<file path="src/rtl/arinc429_rx.sv">
// arinc429_rx: ARINC 429 bipolar return-to-zero line receiver.
// Recovers 32-bit words from RxA/RxB and flags parity and framing errors.
module arinc429_rx #(
    parameter int CLKS_PER_BIT = 240,
    parameter int GAP_BITS     = 4
) (
    input  logic        Clk,
    input  logic        Rst,
    input  logic        RxA,
    input  logic        RxB,
    output logic [31:0] Out,
    output logic        valid,
    output logic        parity_err,
    output logic        frame_err
);
    localparam int GAP_CYC = GAP_BITS * CLKS_PER_BIT;
    localparam int PW      = $clog2(GAP_CYC + 1);

    localparam logic [PW-1:0] GAP_LAST = PW'(GAP_CYC - 1);
    localparam logic [PW-1:0] PH_MAX   = PW'(GAP_CYC);
    localparam logic [PW-1:0] HI_MIN   = PW'(CLKS_PER_BIT / 4);
    localparam logic [PW-1:0] HI_MAX   = PW'(3 * CLKS_PER_BIT / 4);
    localparam logic [PW-1:0] LO_MAX   = PW'(CLKS_PER_BIT);

    typedef enum logic [1:0] {
        SYNC,
        WAIT_BIT,
        HIGH
    } state_t;

    typedef enum logic [1:0] {
        SYM_NULL = 2'b00,
        SYM_ZERO = 2'b01,
        SYM_ONE  = 2'b10,
        SYM_ILL  = 2'b11
    } sym_t;

    logic [1:0]    a_sync;
    logic [1:0]    b_sync;
    sym_t          sym;
    state_t        state;
    state_t        state_n;
    logic [PW-1:0] phase_cnt;
    logic [PW-1:0] phase_n;
    logic [PW-1:0] phase_inc;
    logic [5:0]    bit_cnt;
    logic [5:0]    bit_n;
    logic [31:0]   shreg;
    logic [31:0]   shreg_n;
    logic [31:0]   word;
    logic          cur_bit;
    logic          cur_n;
    logic [31:0]   out_n;
    logic          valid_n;
    logic          perr_n;
    logic          ferr_n;
    logic          abort;
    logic          same_sym;

    assign sym       = sym_t'({a_sync[1], b_sync[1]});
    assign phase_inc = (phase_cnt == PH_MAX) ? phase_cnt : phase_cnt + 1'b1;
    assign same_sym  = (sym == SYM_ONE && cur_bit) || (sym == SYM_ZERO && !cur_bit);

    // Two-flop synchronisers for the asynchronous line legs.
    always_ff @(posedge Clk) begin
        if (Rst) begin
            a_sync <= 2'b00;
            b_sync <= 2'b00;
        end else begin
            a_sync <= {a_sync[0], RxA};
            b_sync <= {b_sync[0], RxB};
        end
    end

    // Next-state, counter and output decode for the bit framer.
    always_comb begin
        state_n = state;
        phase_n = phase_cnt;
        bit_n   = bit_cnt;
        shreg_n = shreg;
        cur_n   = cur_bit;
        out_n   = Out;
        valid_n = 1'b0;
        perr_n  = 1'b0;
        ferr_n  = 1'b0;
        abort   = 1'b0;
        word    = shreg;
        word[bit_cnt[4:0]] = cur_bit;

        case (state)
            SYNC: begin
                if (sym == SYM_NULL) begin
                    if (phase_cnt >= GAP_LAST) begin
                        state_n = WAIT_BIT;
                        phase_n = '0;
                        bit_n   = '0;
                        shreg_n = '0;
                    end else begin
                        phase_n = phase_inc;
                    end
                end else begin
                    phase_n = '0;
                end
            end
            WAIT_BIT: begin
                case (sym)
                    SYM_ONE, SYM_ZERO: begin
                        cur_n   = (sym == SYM_ONE);
                        phase_n = '0;
                        state_n = HIGH;
                    end
                    SYM_ILL: begin
                        ferr_n = (bit_cnt != 6'd0);
                        abort  = 1'b1;
                    end
                    default: begin
                        if (bit_cnt != 6'd0) begin
                            if (phase_cnt > LO_MAX) begin
                                ferr_n = 1'b1;
                                abort  = 1'b1;
                            end else begin
                                phase_n = phase_inc;
                            end
                        end
                    end
                endcase
            end
            HIGH: begin
                if (same_sym) begin
                    if (phase_cnt > HI_MAX) begin
                        ferr_n = 1'b1;
                        abort  = 1'b1;
                    end else begin
                        phase_n = phase_inc;
                    end
                end else if (sym == SYM_NULL) begin
                    if (phase_cnt < HI_MIN) begin
                        ferr_n = 1'b1;
                        abort  = 1'b1;
                    end else if (bit_cnt == 6'd31) begin
                        out_n   = word;
                        valid_n = 1'b1;
                        perr_n  = ~^word;
                        state_n = SYNC;
                        phase_n = '0;
                        bit_n   = '0;
                        shreg_n = '0;
                    end else begin
                        shreg_n = word;
                        bit_n   = bit_cnt + 1'b1;
                        phase_n = '0;
                        state_n = WAIT_BIT;
                    end
                end else begin
                    ferr_n = 1'b1;
                    abort  = 1'b1;
                end
            end
            default: begin
                abort = 1'b1;
            end
        endcase

        if (abort) begin
            state_n = SYNC;
            phase_n = '0;
            bit_n   = '0;
            shreg_n = '0;
        end
    end

    // State, counter and output registers.
    always_ff @(posedge Clk) begin
        if (Rst) begin
            state      <= SYNC;
            phase_cnt  <= '0;
            bit_cnt    <= '0;
            shreg      <= '0;
            cur_bit    <= 1'b0;
            Out        <= '0;
            valid      <= 1'b0;
            parity_err <= 1'b0;
            frame_err  <= 1'b0;
        end else begin
            state      <= state_n;
            phase_cnt  <= phase_n;
            bit_cnt    <= bit_n;
            shreg      <= shreg_n;
            cur_bit    <= cur_n;
            Out        <= out_n;
            valid      <= valid_n;
            parity_err <= perr_n;
            frame_err  <= ferr_n;
        end
    end
endmodule

</file>
<file path="config.mk">
export PLATFORM = asap7
export DESIGN_NAME = arinc429_rx
export DESIGN_NICKNAME = d
export VERILOG_FILES = /design/src/rtl/arinc429_rx.sv
export SDC_FILE = /design/constraint.sdc
export NUM_CORES = 1
export LEC_CHECK = 0
export ABC_AREA = 1
export BUFFER_PORTS_ARGS = -buffer_cell BUFx2_ASAP7_75t_R
export CAP_MARGIN = 20
export CORE_MARGIN = 0.5
export CORE_UTILIZATION = 40
export CORNER = BC
export DETAILED_ROUTE_END_ITERATION = 8
export PLACE_DENSITY = 0.61
export SLEW_MARGIN = 0
export SYNTH_ARGS = -nofsm -noshare
export SYNTH_HDL_FRONTEND = slang
export SYNTH_SLANG_ARGS = --single-unit
export TNS_END_PERCENT = 20
</file>
<file path="constraint.sdc">
# times in ps, capacitances in fF
create_clock -name Clk -period 490 [get_ports Clk]
set_input_delay 73.5 -clock Clk [delete_from_list [all_inputs] [get_ports Clk]]
set_output_delay 73.5 -clock Clk [all_outputs]
set_load 1 [all_outputs]
</file>
==> results.txt, run 1 <==
- RSZ-0062 raised after global routing: no
- Max Clock Freq: 2670 MHz
* M3 usage in global routing: 16.5%
* Post-synthesis register bit count: 90
- Once detail routing completed, the nets flagged for antenna violations numbered 0.
* Switching power share of the total: 20.3%
- After layout, the worst setup slack is 115 ps.
- Of the cells placed in the final design, the portion with a size suffix greater than 1 is 35.1%.
- In the routed design, unresolved DRC markers number 0.
- Final design utilization: 43.4%
- Number of setup violations in the final report: 0
* Post-synthesis instance total: 658
- Detailed Route WL: 1550 um
- Synthesized net count: 662
- GRT Util Overall: 8.04%
- The finished layout holds 787 standard cells, fillers aside.
- Most frequent cells in the layout: 101 x INVx1, 90 x DFFHQNx1, 73 x OA21x2, 46 x AO21x1, 42 x NAND2x1
- Worst endpoint data arrival time: 416 ps
- The first global-routing pass estimated 2510 um of wire.
* Clk pwr share: 45.7%
* Endpoint type of the worst setup path: register
- Summed over all nets, wire length on M3 after detailed routing comes to 775 um.
- Per-cell via count in the routed design: 6.75
- Gp weighted congestion: 0.546
- Drt pass-1 iters: 3
* Post-route total power: 542 uW
- The number of max-slew violations in the final report came to 0.
- In the global route stage, M4 resource usage came out at 2.08%.
- Count of synthesis-stage warnings from yosys: 1
- At the placement stage, the worst setup path has a slack of 115 ps.
* Register share of total power: 51.2%
- Die Span Y: 15.5 um
- Total grt overflow: 0
- Summed over all cells, the static leakage comes to 62.8 nW.
- Yosys attributes the largest share of cell area to DFFHQNx1 31%, OA21x2 8.9%, INVx1 5.2%.
- The number of setup buffers added after CTS is 0.
- Run status: complete, no violations
- Worst slew margin: 44.7%
- Diodes inserted: 0
* 1st-iter DRT viols: 120
- The most used flip-flop cell after synthesis is DFFHQNx1.
- Num rows: 53
* IO Port Bufs: 38
* Share of total power in combinational logic: 3.1%
- Area share of the leading cell type in the synthesized netlist: 31.2%
* Global-route track usage on M2: 18.7%
- Cell type contributing the most total cell area after synthesis: DFFHQNx1
- After detailed routing, the average wire length per cell comes to 1.97 um.
- Summing over every cut layer, the via total after detailed routing is 5,313.
- After synthesis, the netlist uses 38 different library cells.
- Post-Syn Area per Cell: 0.128 um2
- Area Growth Syn to Fin: 6.44%
- The mapped netlist covers 84.2 um2.
* Most common cell after layout, fill and taps aside: INVx1
* Final hold violation count: 0
- M2 layer wirelength in the final routing: 671 um
- Vias in the first global route: 5,079
* Internal cell power: 431 uW
* Critical setup path kind: register to register
* Total Die Area: 240 um2
* Clock transition at the register clock pins on the worst setup and hold paths after CTS: 21 ps
- The core region is 206 um2.
* Highest fanout seen on the critical path: 34
- No sink is reached through more buffers than the 2 on the longest clock path.
* Peak supply drop: 2.87 mV
* I/O pin count: 39
* Total length of routed M4 wires: 78 um
- Clock skew on the completed layout was measured at 3.24 ps.
- GRT Max-Usage Layer: M2
* HPWL after DPL: 1070 um
* Pin count of the biggest net entering global routing: 42
- For this design the ratio of total power to cell area is 6040 nW/um2.
- TritonCTS created 9 clock buffers.
- Number of gates resized after cts: 0
- For this configuration, the core starts out at a cell density of 40.8%.
- For the pin with the worst max-slew slack, the measured transition is 177 ps.
* Worst min-delay path category: input port to register
* Type of element launching the critical path: register
* Proportion of synthesized flip-flops having asynchronous set or reset: 0%
- Clock tree root buffer cell: BUFx4
- Die X-Extent: 15.5 um
- Sequential element share of the synthesized area: 31.2%
- Placed insts: 771
* TritonCTS Sinks: 90
- TritonCTS clock tree: done
- Share of the cycle needed by the critical path after routing: 76.5%
* Sum of negative setup slack: 0 ps
* Max-cap violation count: 0
* Time the worst path needs with I/O delays and setup: 375 ps
- Data required time of the worst path: 531 ps
- CTS built an H-tree with a depth of 3.
- Final #Nets: 680
* Clock latency of the later-clocked register in the worst-skew pair: 50 ps
- Quantity of hold-fixing buffers added after cts: 0
- For this design the total switching power over the nets is 110 uW.
-- power groups by stage --
stage | Clock (mW) | Combinational (mW) | Sequential, mW
2_1_floorplan | 0 | 0.0153 | 0.288
3_3_place_gp | 0 | 0.0167 | 0.289
3_5_place_dp | 0 | 0.0168 | 0.289
4_1_cts | 0.250 | 0.0170 | 0.277
5_1_grt | 0.257 | 0.0177 | 0.277
6_report | 0.247 | 0.0169 | 0.277
-- cells by family (layout without fill, tap and decap cells) --
family                 count (synthesis)  in the layout  synth area share [%]
AO/OA/AOI/OAI                        205            205                  25.6
flip-flops                            90             90                  31.2
XOR/XNOR                              40             40                  8.09
buffers and inverters                151            174                  11.1
AND/OR/NAND/NOR                      172            172                  24.0
-- state kept, by name, indices dropped and copies added, names as in the netlist, 2 cells and up --
name / count
Out: 32
shreg: 32
phase_cnt: 10
bit_cnt: 6
a_sync: 2
b_sync: 2
state: 2
-- worst paths after layout --
path,from,slack (ps),to,depth (start not counted)
setup / recovery,bit_cnt[2],115,Out[8],9
hold / removal,Rst,31,b_sync[1],2
setup reg to reg,bit_cnt[2],115,Out[8],9
hold reg to reg,b_sync[0],33,b_sync[1],1
-- metal layers --
metal	share of wire, %	up-vias
M1	-	2138
M2	43	2952
M3	50	191
M4	5.0	32
M5	1.5	0
M6	0	0
M7	0	-
-- cell type report --
type,instances,area [um2]
clock buffers,16,2.73
fillers,1021,117
inverters,114,5.67
multi-input cells,417,48.6
flip-flops and latches,90,26.2
well taps,106,3.09
repair buffers,44,3.30
-- synth_stat cells (3+ instances only) --
cell,count
NOR2x1,27
AO21x1,46
NOR2x2,11
NAND3x1,18
NOR3x1,13
AND3x1,12
BUFx3,4
NAND2x1,42
AND2x2,16
BUFx12f,4
BUFx2,25
XOR2x1,23
AOI21x1,24
OA211x2,35
BUFx4f,3
OAI21x1,26
NAND2x2,7
INVx8,4
AND4x1,3
OA21x2,73
OR4x1,9
XOR2x2,12
INVx1,101
XNOR2x1,4
NOR3x2,6
DFFHQNx1,90
INVx3,5
-- worst max-delay path, stage by stage, from the launching register on --
cell	delay, ps
DFFHQNx1	99
INVx8	22
NAND2x2	25
NOR2x2	14
AND3x1	14
AND3x1	11
BUFx3	30
INVx1	86
OA21x2	36
OA21x2	16
-- stage by stage --
| stage | instance area, um2 | hold WS (ps) |
|---|---|---|
| global route | 89.6 | 27.7 |
| finish | 89.6 | 30.6 |
| floorplan | 84.2 | 32.4 |
| detailed placement | 86.9 | 32.8 |
| CTS | 89.6 | 27.2 |
| global placement | 86.9 | 32.9 |
Power figures use the tool's default switching activity.
==> run 2, diff against run 1 <==
- PLACE_DENSITY: 0.61 -> 0.64
- clock period: 490 -> 340 ps (I/O delays scaled with it)
==> results.txt, run 2 (synthesized netlist as in run 1, its figures left out) <==
* Type of element launching the critical path: register
- Total grt overflow: 0 (unchanged)
- RR Endpoint: phase_cnt[0]
* Worst slew margin: 70.3% (+26 points)
- The final net count was 690 (+1.5%).
- Detail-routed net length per standard cell: 1.94 um (-1.4%)
* Fraction of final layout cells with drive strength greater than 1: 36.0% (+0.94 points)
* RSZ-0062 raised after global routing: no
* Worst-case setup margin in the final layout: 52.0 ps (-63.2 ps)
- Die Span Y: 15.5 um (unchanged)
- The cell depth of the worst min-delay path was 2 (unchanged).
- The required time of the worst setup path is 382 ps (-149 ps).
- First-pass GRT wire length: 2530 um (+0.80%)
* Drt pass-1 iters: 4 (+1)
- Via total after detailed routing: 5,466 (+2.9%)
* Post-Layout Inst Area: 90.0 um2 (+0.44%)
* Number of fill cells: 1,045 (+2.4%)
- The period utilization came to 84.7% (+8.2 points).
- Clock latency of the later-clocked register in the worst-skew pair: 51 ps (about the same)
* Placeable core region: 206 um2 (unchanged)
- Relative to the synthesized area, the layout overhead comes to 6.91%.
- The placed instance area was 88.0 um2 (+1.3%).
- Reg-to-reg critical path startpoint: bit_cnt[4]
- TritonCTS Sinks: 90 (unchanged)
- Peak supply drop: 2.37 mV (-17%)
* IO Port Bufs: 38 (unchanged)
* Source of the worst hold timing path: Rst
* Clock transition at the register clock pins on the worst setup and hold paths after CTS: 23 ps (+2 ps)
* Most common cell after layout, fill and taps aside: INVx1
- Num rows: 53 (unchanged)
* Number of buffers added for setup after CTS: 0 (unchanged)
- Run status: complete, no violations
- Total power per unit cell area: 7550 nW/um2 (+25%)
* Highest fanout seen on the critical path: 41 (+21%)
* Pre-CTS worst setup slack: 53.5 ps (-61.7 ps)
- The post-detailed-route via-to-cell ratio came to 6.86 (+1.6%).
* Setup skew after layout: 4.47 ps (+1.23 ps)
- Antenna viol nets, final: 0 (unchanged)
* Maximum clock path buffer count: 2 (unchanged)
* Fin Hold WS: 6.95 ps (-23.7 ps)
- The overall die area is 240 um2 (unchanged).
* Critical setup path kind: register to register
- The largest registers in the layout are Out x32, shreg x32, phase_cnt x10.
- The maximum number of pins on one net before global-route repair came to 42 (unchanged).
- Leaving out fill and tap cells, the most frequent cells in the layout are 101 x INVx1, 90 x DFFHQNx1, 73 x OA21x2, 46 x AO21x1, 42 x NAND2x1.
- The final-report setup violation count is 0 (unchanged).
* Number of gates resized after cts: 0 (unchanged)
* Max Clock Freq: 3470 MHz (+30%)
* Sum of negative setup slack: 0 ps (unchanged)
- The actual transition at the worst max-transition pin is 95.1 ps (-81.8 ps).
- The effective utilization at floorplan was 40.8% (unchanged).
- The violation count after the first detailed-routing iteration came to 101 (-16%).
- The number of buffers inserted by hold repair at cts is 0 (unchanged).
- Worst endpoint data arrival time: 330 ps (-86 ps)
- The worst setup path is captured at a register.
- Die X-Extent: 15.5 um (unchanged)
* Worst min-delay path category: input port to register
- The number of global-route vias before repair is 5,159 (+1.6%).
- The clock buffer count from CTS is 9 (unchanged).
- The time the final worst path needs with I/O delays and setup is 288 ps (-86.8 ps).
* Clock tree root buffer cell: BUFx4
* H-tree lvl count: 3 (unchanged)
* Depth of the worst register-to-register path: 10 (+1)
* Final hold violation count: 0 (unchanged)
* GRT Util Overall: 8.08% (+0.032 points)
- The placer's final routability congestion estimate came to 0.559 (+2.3%).
- The number of max-slew violations in the final report was 0 (unchanged).
* Max-cap violation count: 0 (unchanged)
- Worst hold endpoint: a_sync[1]
- HPWL after DPL: 1090 um (+1.9%)
- The total wire length after detailed routing is 1550 um (-0.13%).
- The reg-to-reg setup timing slack came to 52 ps (-63 ps).
* Pleak: 63.6 nW (+1.3%)
- The number of placed I/O pins is 39 (unchanged).
- The remaining design rule violation count was 0 (unchanged).
- TritonCTS built the clock tree.
* Diodes inserted: 0 (unchanged)
run 2: power by group:
part | internal, mW | switching, mW | total, mW | leakage [nW]
clock | 0.0975 | 0.158 | 0.255 | 1.37
combinational | 0.00980 | 0.0148 | 0.0246 | 47.4
sequential | 0.397 | 0.00182 | 0.399 | 14.8
run 2: worst max-delay path, stage by stage (launching register included):
cell and delay, ps:
DFFHQNx1 78, NAND2x2 24, NOR2x2 22, AND3x1 30, AO21x1 18, NAND2x1 8
NOR2x1 9, BUFx6f 23, INVx2 29, AO21x1 23, NOR2x1 7
run 2: how the worst max path moves through the flow:
stage | startpoint | endpoint | depth (start not counted)
2_1_floorplan | bit_cnt[0] | parity_err | 11
3_3_place_gp | bit_cnt[4] | phase_cnt[0] | 10
3_5_place_dp | bit_cnt[4] | phase_cnt[0] | 10
6_report | bit_cnt[4] | phase_cnt[0] | 10
5_1_grt | bit_cnt[4] | phase_cnt[0] | 10
4_1_cts | bit_cnt[4] | phase_cnt[0] | 10
run 2: cell type report:
cell class                      instances  area [um2]  area share [%]
Clock buffer                           10        1.15            1.28
Clock inverter                          6       0.802           0.891
Inverter                              114        5.67            6.30
Multi-Input combinational cell        417        48.6            54.0
Sequential cell                        90        26.2            29.2
Tap cell                              106        3.09            3.43
Timing Repair Buffer                   54        4.46            4.96
run 2: per-layer routing:
metal | vias to the layer above | track usage [%] | wire (um)
M7 | - | 0 | 0
M6 | 0 | 0 | 0
M5 | 0 | 1.58 | 24
M4 | 36 | 2.34 | 101
M3 | 241 | 16.7 | 790
M2 | 3035 | 18.5 | 631
M1 | 2154 | - | -
run 2: through the flow:
| stage | util, % | total power, mW | std cells |
|---|---|---|---|
| 5_1_grt | 43.6 | 0.696 | 797 |
| 4_1_cts | 43.6 | 0.684 | 797 |
| 3_3_place_gp | 42.7 | 0.440 | 781 |
| 6_report | 43.6 | 0.679 | 797 |
| 2_1_floorplan | - | 0.438 | 658 |
| 3_5_place_dp | 42.7 | 0.440 | 781 |
==> run 3, diff against run 2 <==
- ABC_AREA: 1 -> 0
- PLACE_DENSITY: 0.64 -> 0.61
- clock period: 340 -> 290 ps (I/O delays scaled with it)
==> results.txt, run 3 <==
- RSZ-0062 raised after global routing: no
- The remaining design rule violation count was 0 (unchanged).
- Leading cell types by total area after synthesis: DFFHQNx1 30%, OA21x2 5.5%, OA211x2 5.4%
- Peak supply drop: 3.21 mV (+35%)
* Fraction of final layout cells with drive strength greater than 1: 35.9% (-0.16 points)
* Detailed Route WL: 1860 um (+20%)
- Most frequent cells in the layout: 89 x DFFHQNx1, 58 x INVx1, 52 x OR3x1, 48 x AO21x1
- Worst-case setup margin in the final layout: 4.47 ps (-47.5 ps)
* Diodes inserted: 0 (unchanged)
- The netlist area before placement is 86.6 um2 (+2.9%).
* Worst endpoint data arrival time: 336 ps (+5 ps)
- The violation count after the first detailed-routing iteration is 153 (+51%).
* TritonCTS Sinks: 90 (unchanged)
* Critical setup path kind: register to register
* Pin count of the biggest net entering global routing: 34 (-19%)
- The post-detailed-route wirelength per cell was 2.18 um (+12%).
* Number of buffers and inverters on the critical path: 1 (-1)
* Type of element launching the critical path: register
* Die Span Y: 15.7 um (+1.3%)
- Traced cell by cell, the critical path runs through BUFx6f > OR3x1 > OR3x1 > AOI21x1 > XNOR2x2 > XNOR2x1 > OR3x1 > AO21x1 > OA211x2 > OA21x2.
- M2 layer wirelength in the final routing: 701 um (+11%)
* Synthesized net count: 715 (+8.0%)
- The number of storage elements in the synthesis netlist is 90 (unchanged).
* Worst-Margin Slew: 88.4 ps (-6.68 ps)
* Total length of routed M4 wires: 132 um (+31%)
- Post-synthesis instance total: 711 (+8.1%)
- Area Growth Syn to Fin: 9.12%
* Detail Route M3 WL: 966 um (+22%)
- The effective utilization at floorplan came to 40.6% (-0.20 points).
- Depth of the worst register-to-register path: 10 (unchanged)
* IO Port Bufs: 38 (unchanged)
* Number of setup violations in the final report: 0 (unchanged)
* TritonCTS clock tree: done
- The period utilization was 98.5% (+14 points).
- Max-cap violation count: 0 (unchanged)
- The total iterations of the first detailed-routing run is 4 (unchanged).
- Pleak: 69.3 nW (+9.0%)
* Clock transition at the register clock pins on the worst setup and hold paths after CTS: 21 ps (-2 ps)
- Critical Path Most Common Cell: OR3x1
- Delay contributed by the slowest stage of the critical path: 54 ps (-24 ps)
* Critical Path Slowest Stage Cell: DFFHQNx1
- The clock buffer count from CTS came to 9 (unchanged).
- Data required time of the worst path: 340 ps (-42 ps)
- Largest registers ranked by flip-flop count: Out x32, shreg x32, phase_cnt x10
- Worst path top cell family by delay: simple AND/OR/NAND/NOR gates
- Time the worst path needs with I/O delays and setup: 286 ps (-2.45 ps)
* Final #Nets: 746 (+8.1%)
- Via total after detailed routing: 6,550 (+20%)
- The number of different library cells in the post-synthesis netlist came to 46 (+21%).
- Vias in the first global route: 5,948 (+15%)
- The run finished with clean final reports.
- The overflow left after global routing was 0 (unchanged).
* Gp weighted congestion: 0.575 (+2.8%)
* Max Clock Freq: 3500 MHz (+0.86%)
- The commonest cells after synthesis are 90 x DFFHQNx1, 58 x INVx1, 52 x OR3x1, 48 x AO21x1.
- Area share of the leading cell type in the synthesized netlist: 30.3% (-0.88 points)
- The site row count came to 54 (+1.9%).
* Final max-slew violation count: 0 (unchanged)
- Worst slew margin: 72.4% (+2.1 points)
* Count of synthesis-stage warnings from yosys: 1 (unchanged)
- The area of the core came to 213 um2 (+3.4%).
- Endpoint type of the worst setup path: register
* Die X-Extent: 15.7 um (+1.3%)
- Antenna viol nets, final: 0 (unchanged)
- Sum of negative setup slack: 0 ps (unchanged)
* Hold Path Depth: 2 (unchanged)
- Leaving out fill and tap cells, the most frequent cell in the layout is DFFHQNx1.
* Dominant register cell in the synthesized netlist: DFFHQNx1
- Post-Syn Area per Cell: 0.122 um2 (-4.8%)
- The instance count on the critical path was 10 (unchanged).
- The worst setup slack after placement came to -1.29 ps (-54.8 ps).
* Clock tree root buffer cell: BUFx4
- Most frequent cell after synthesis: DFFHQNx1
- Clock latency of the later-clocked register in the worst-skew pair: 50 ps (about the same)
- Final hold violation count: 0 (unchanged)
- The fraction of the core area covered by cells at the end of the flow came to 44.3% (+0.69 points).
* Total power per unit cell area: 9520 nW/um2 (+26%)
* First-pass GRT wire length: 2950 um (+17%)
* Worst min-delay path category: input port to register
* H-tree lvl count: 3 (unchanged)
- The post-detailed-route via-to-cell ratio is 7.66 (+12%).
- GRT Util Overall: 9.31% (+1.2 points)
- Proportion of synthesized flip-flops having asynchronous set or reset: 0% (unchanged)
* Sequential element share of the synthesized area: 30.3% (-0.88 points)
- The maximum root-to-sink buffer count is 2 (unchanged).
- I/O pin count: 39 (unchanged)
- Highest fanout seen on the critical path: 16 (-61%)
* Total Die Area: 247 um2 (+2.7%)
- Cell type contributing the most total cell area after synthesis: DFFHQNx1
- The setup skew after layout is 3.82 ps (-0.650 ps).
- HPWL after DPL: 1340 um (+23%)
run 3: final cells by class:
cell class | count | area, um2
Fill cell | 1061 | 119
Multi-Input combinational cell | 500 | 52.5
Sequential cell | 90 | 26.3
Timing Repair Buffer | 78 | 6.94
Tap cell | 108 | 3.15
Inverter | 63 | 2.87
Clock buffer | 14 | 2.42
Clock inverter | 2 | 0.394
run 3: timing repair:
| action | 4_1_cts | 5_1_grt |
|---|---|---|
| resized for setup | 1 | 3 |
| hold buffers | 0 | 2 |
| gates cloned | 0 | 0 |
| setup buffers | 0 | 3 |
| hold endpoints to repair | 0 | 2 |
| endpoints found under the setup margin | 1 | 1 |
run 3: cell families after synthesis:
| kind of cell | Yosys count | share of synthesized area (%) |
|---|---|---|
| DFF | 90 | 30.3 |
| and+or+nand+nor | 283 | 30.7 |
| AOI/OAI and AO/OA | 190 | 24.6 |
| buffers and inverters | 121 | 9.31 |
| xor gates and xnor gates | 27 | 5.05 |
run 3: worst paths after layout:
kind | startpoint | to | slack (ps)
setup reg to reg | bit_cnt[3] | parity_err | 4
hold reg to reg | b_sync[0] | b_sync[1] | 34
hold / removal | Rst | cur_bit | 6
setup / recovery | bit_cnt[3] | parity_err | 4
run 3: per-layer routing:
layer	part of all wire [%]	track usage, %	vias up
M7	0	0	-
M4	7.1	1.99	73
M6	0	0	0
M5	3.4	2.91	2
M3	52	19.7	364
M2	38	20.5	3552
M1	-	-	2559
run 3: through the flow:
| step | std cells | power, mW | hold slack (ps) | area (um2) |
|---|---|---|---|---|
| floorplan | 711 | 0.510 | 32.8 | 86.6 |
| global placement | 834 | 0.512 | 34.4 | 91.1 |
| detailed placement | 834 | 0.512 | 34.1 | 91.1 |
| CTS | 850 | 0.904 | 1.11 | 93.9 |
| global route | 855 | 0.919 | 4.17 | 94.5 |
| finish | 855 | 0.900 | 6.44 | 94.5 |
run 3: report_power, final:
part / internal [mW] / switching, mW / total (mW)
Combinational: 0.00942 / 0.0145 / 0.0239
Sequential: 0.466 / 0.00338 / 0.470
Clock: 0.229 / 0.178 / 0.407
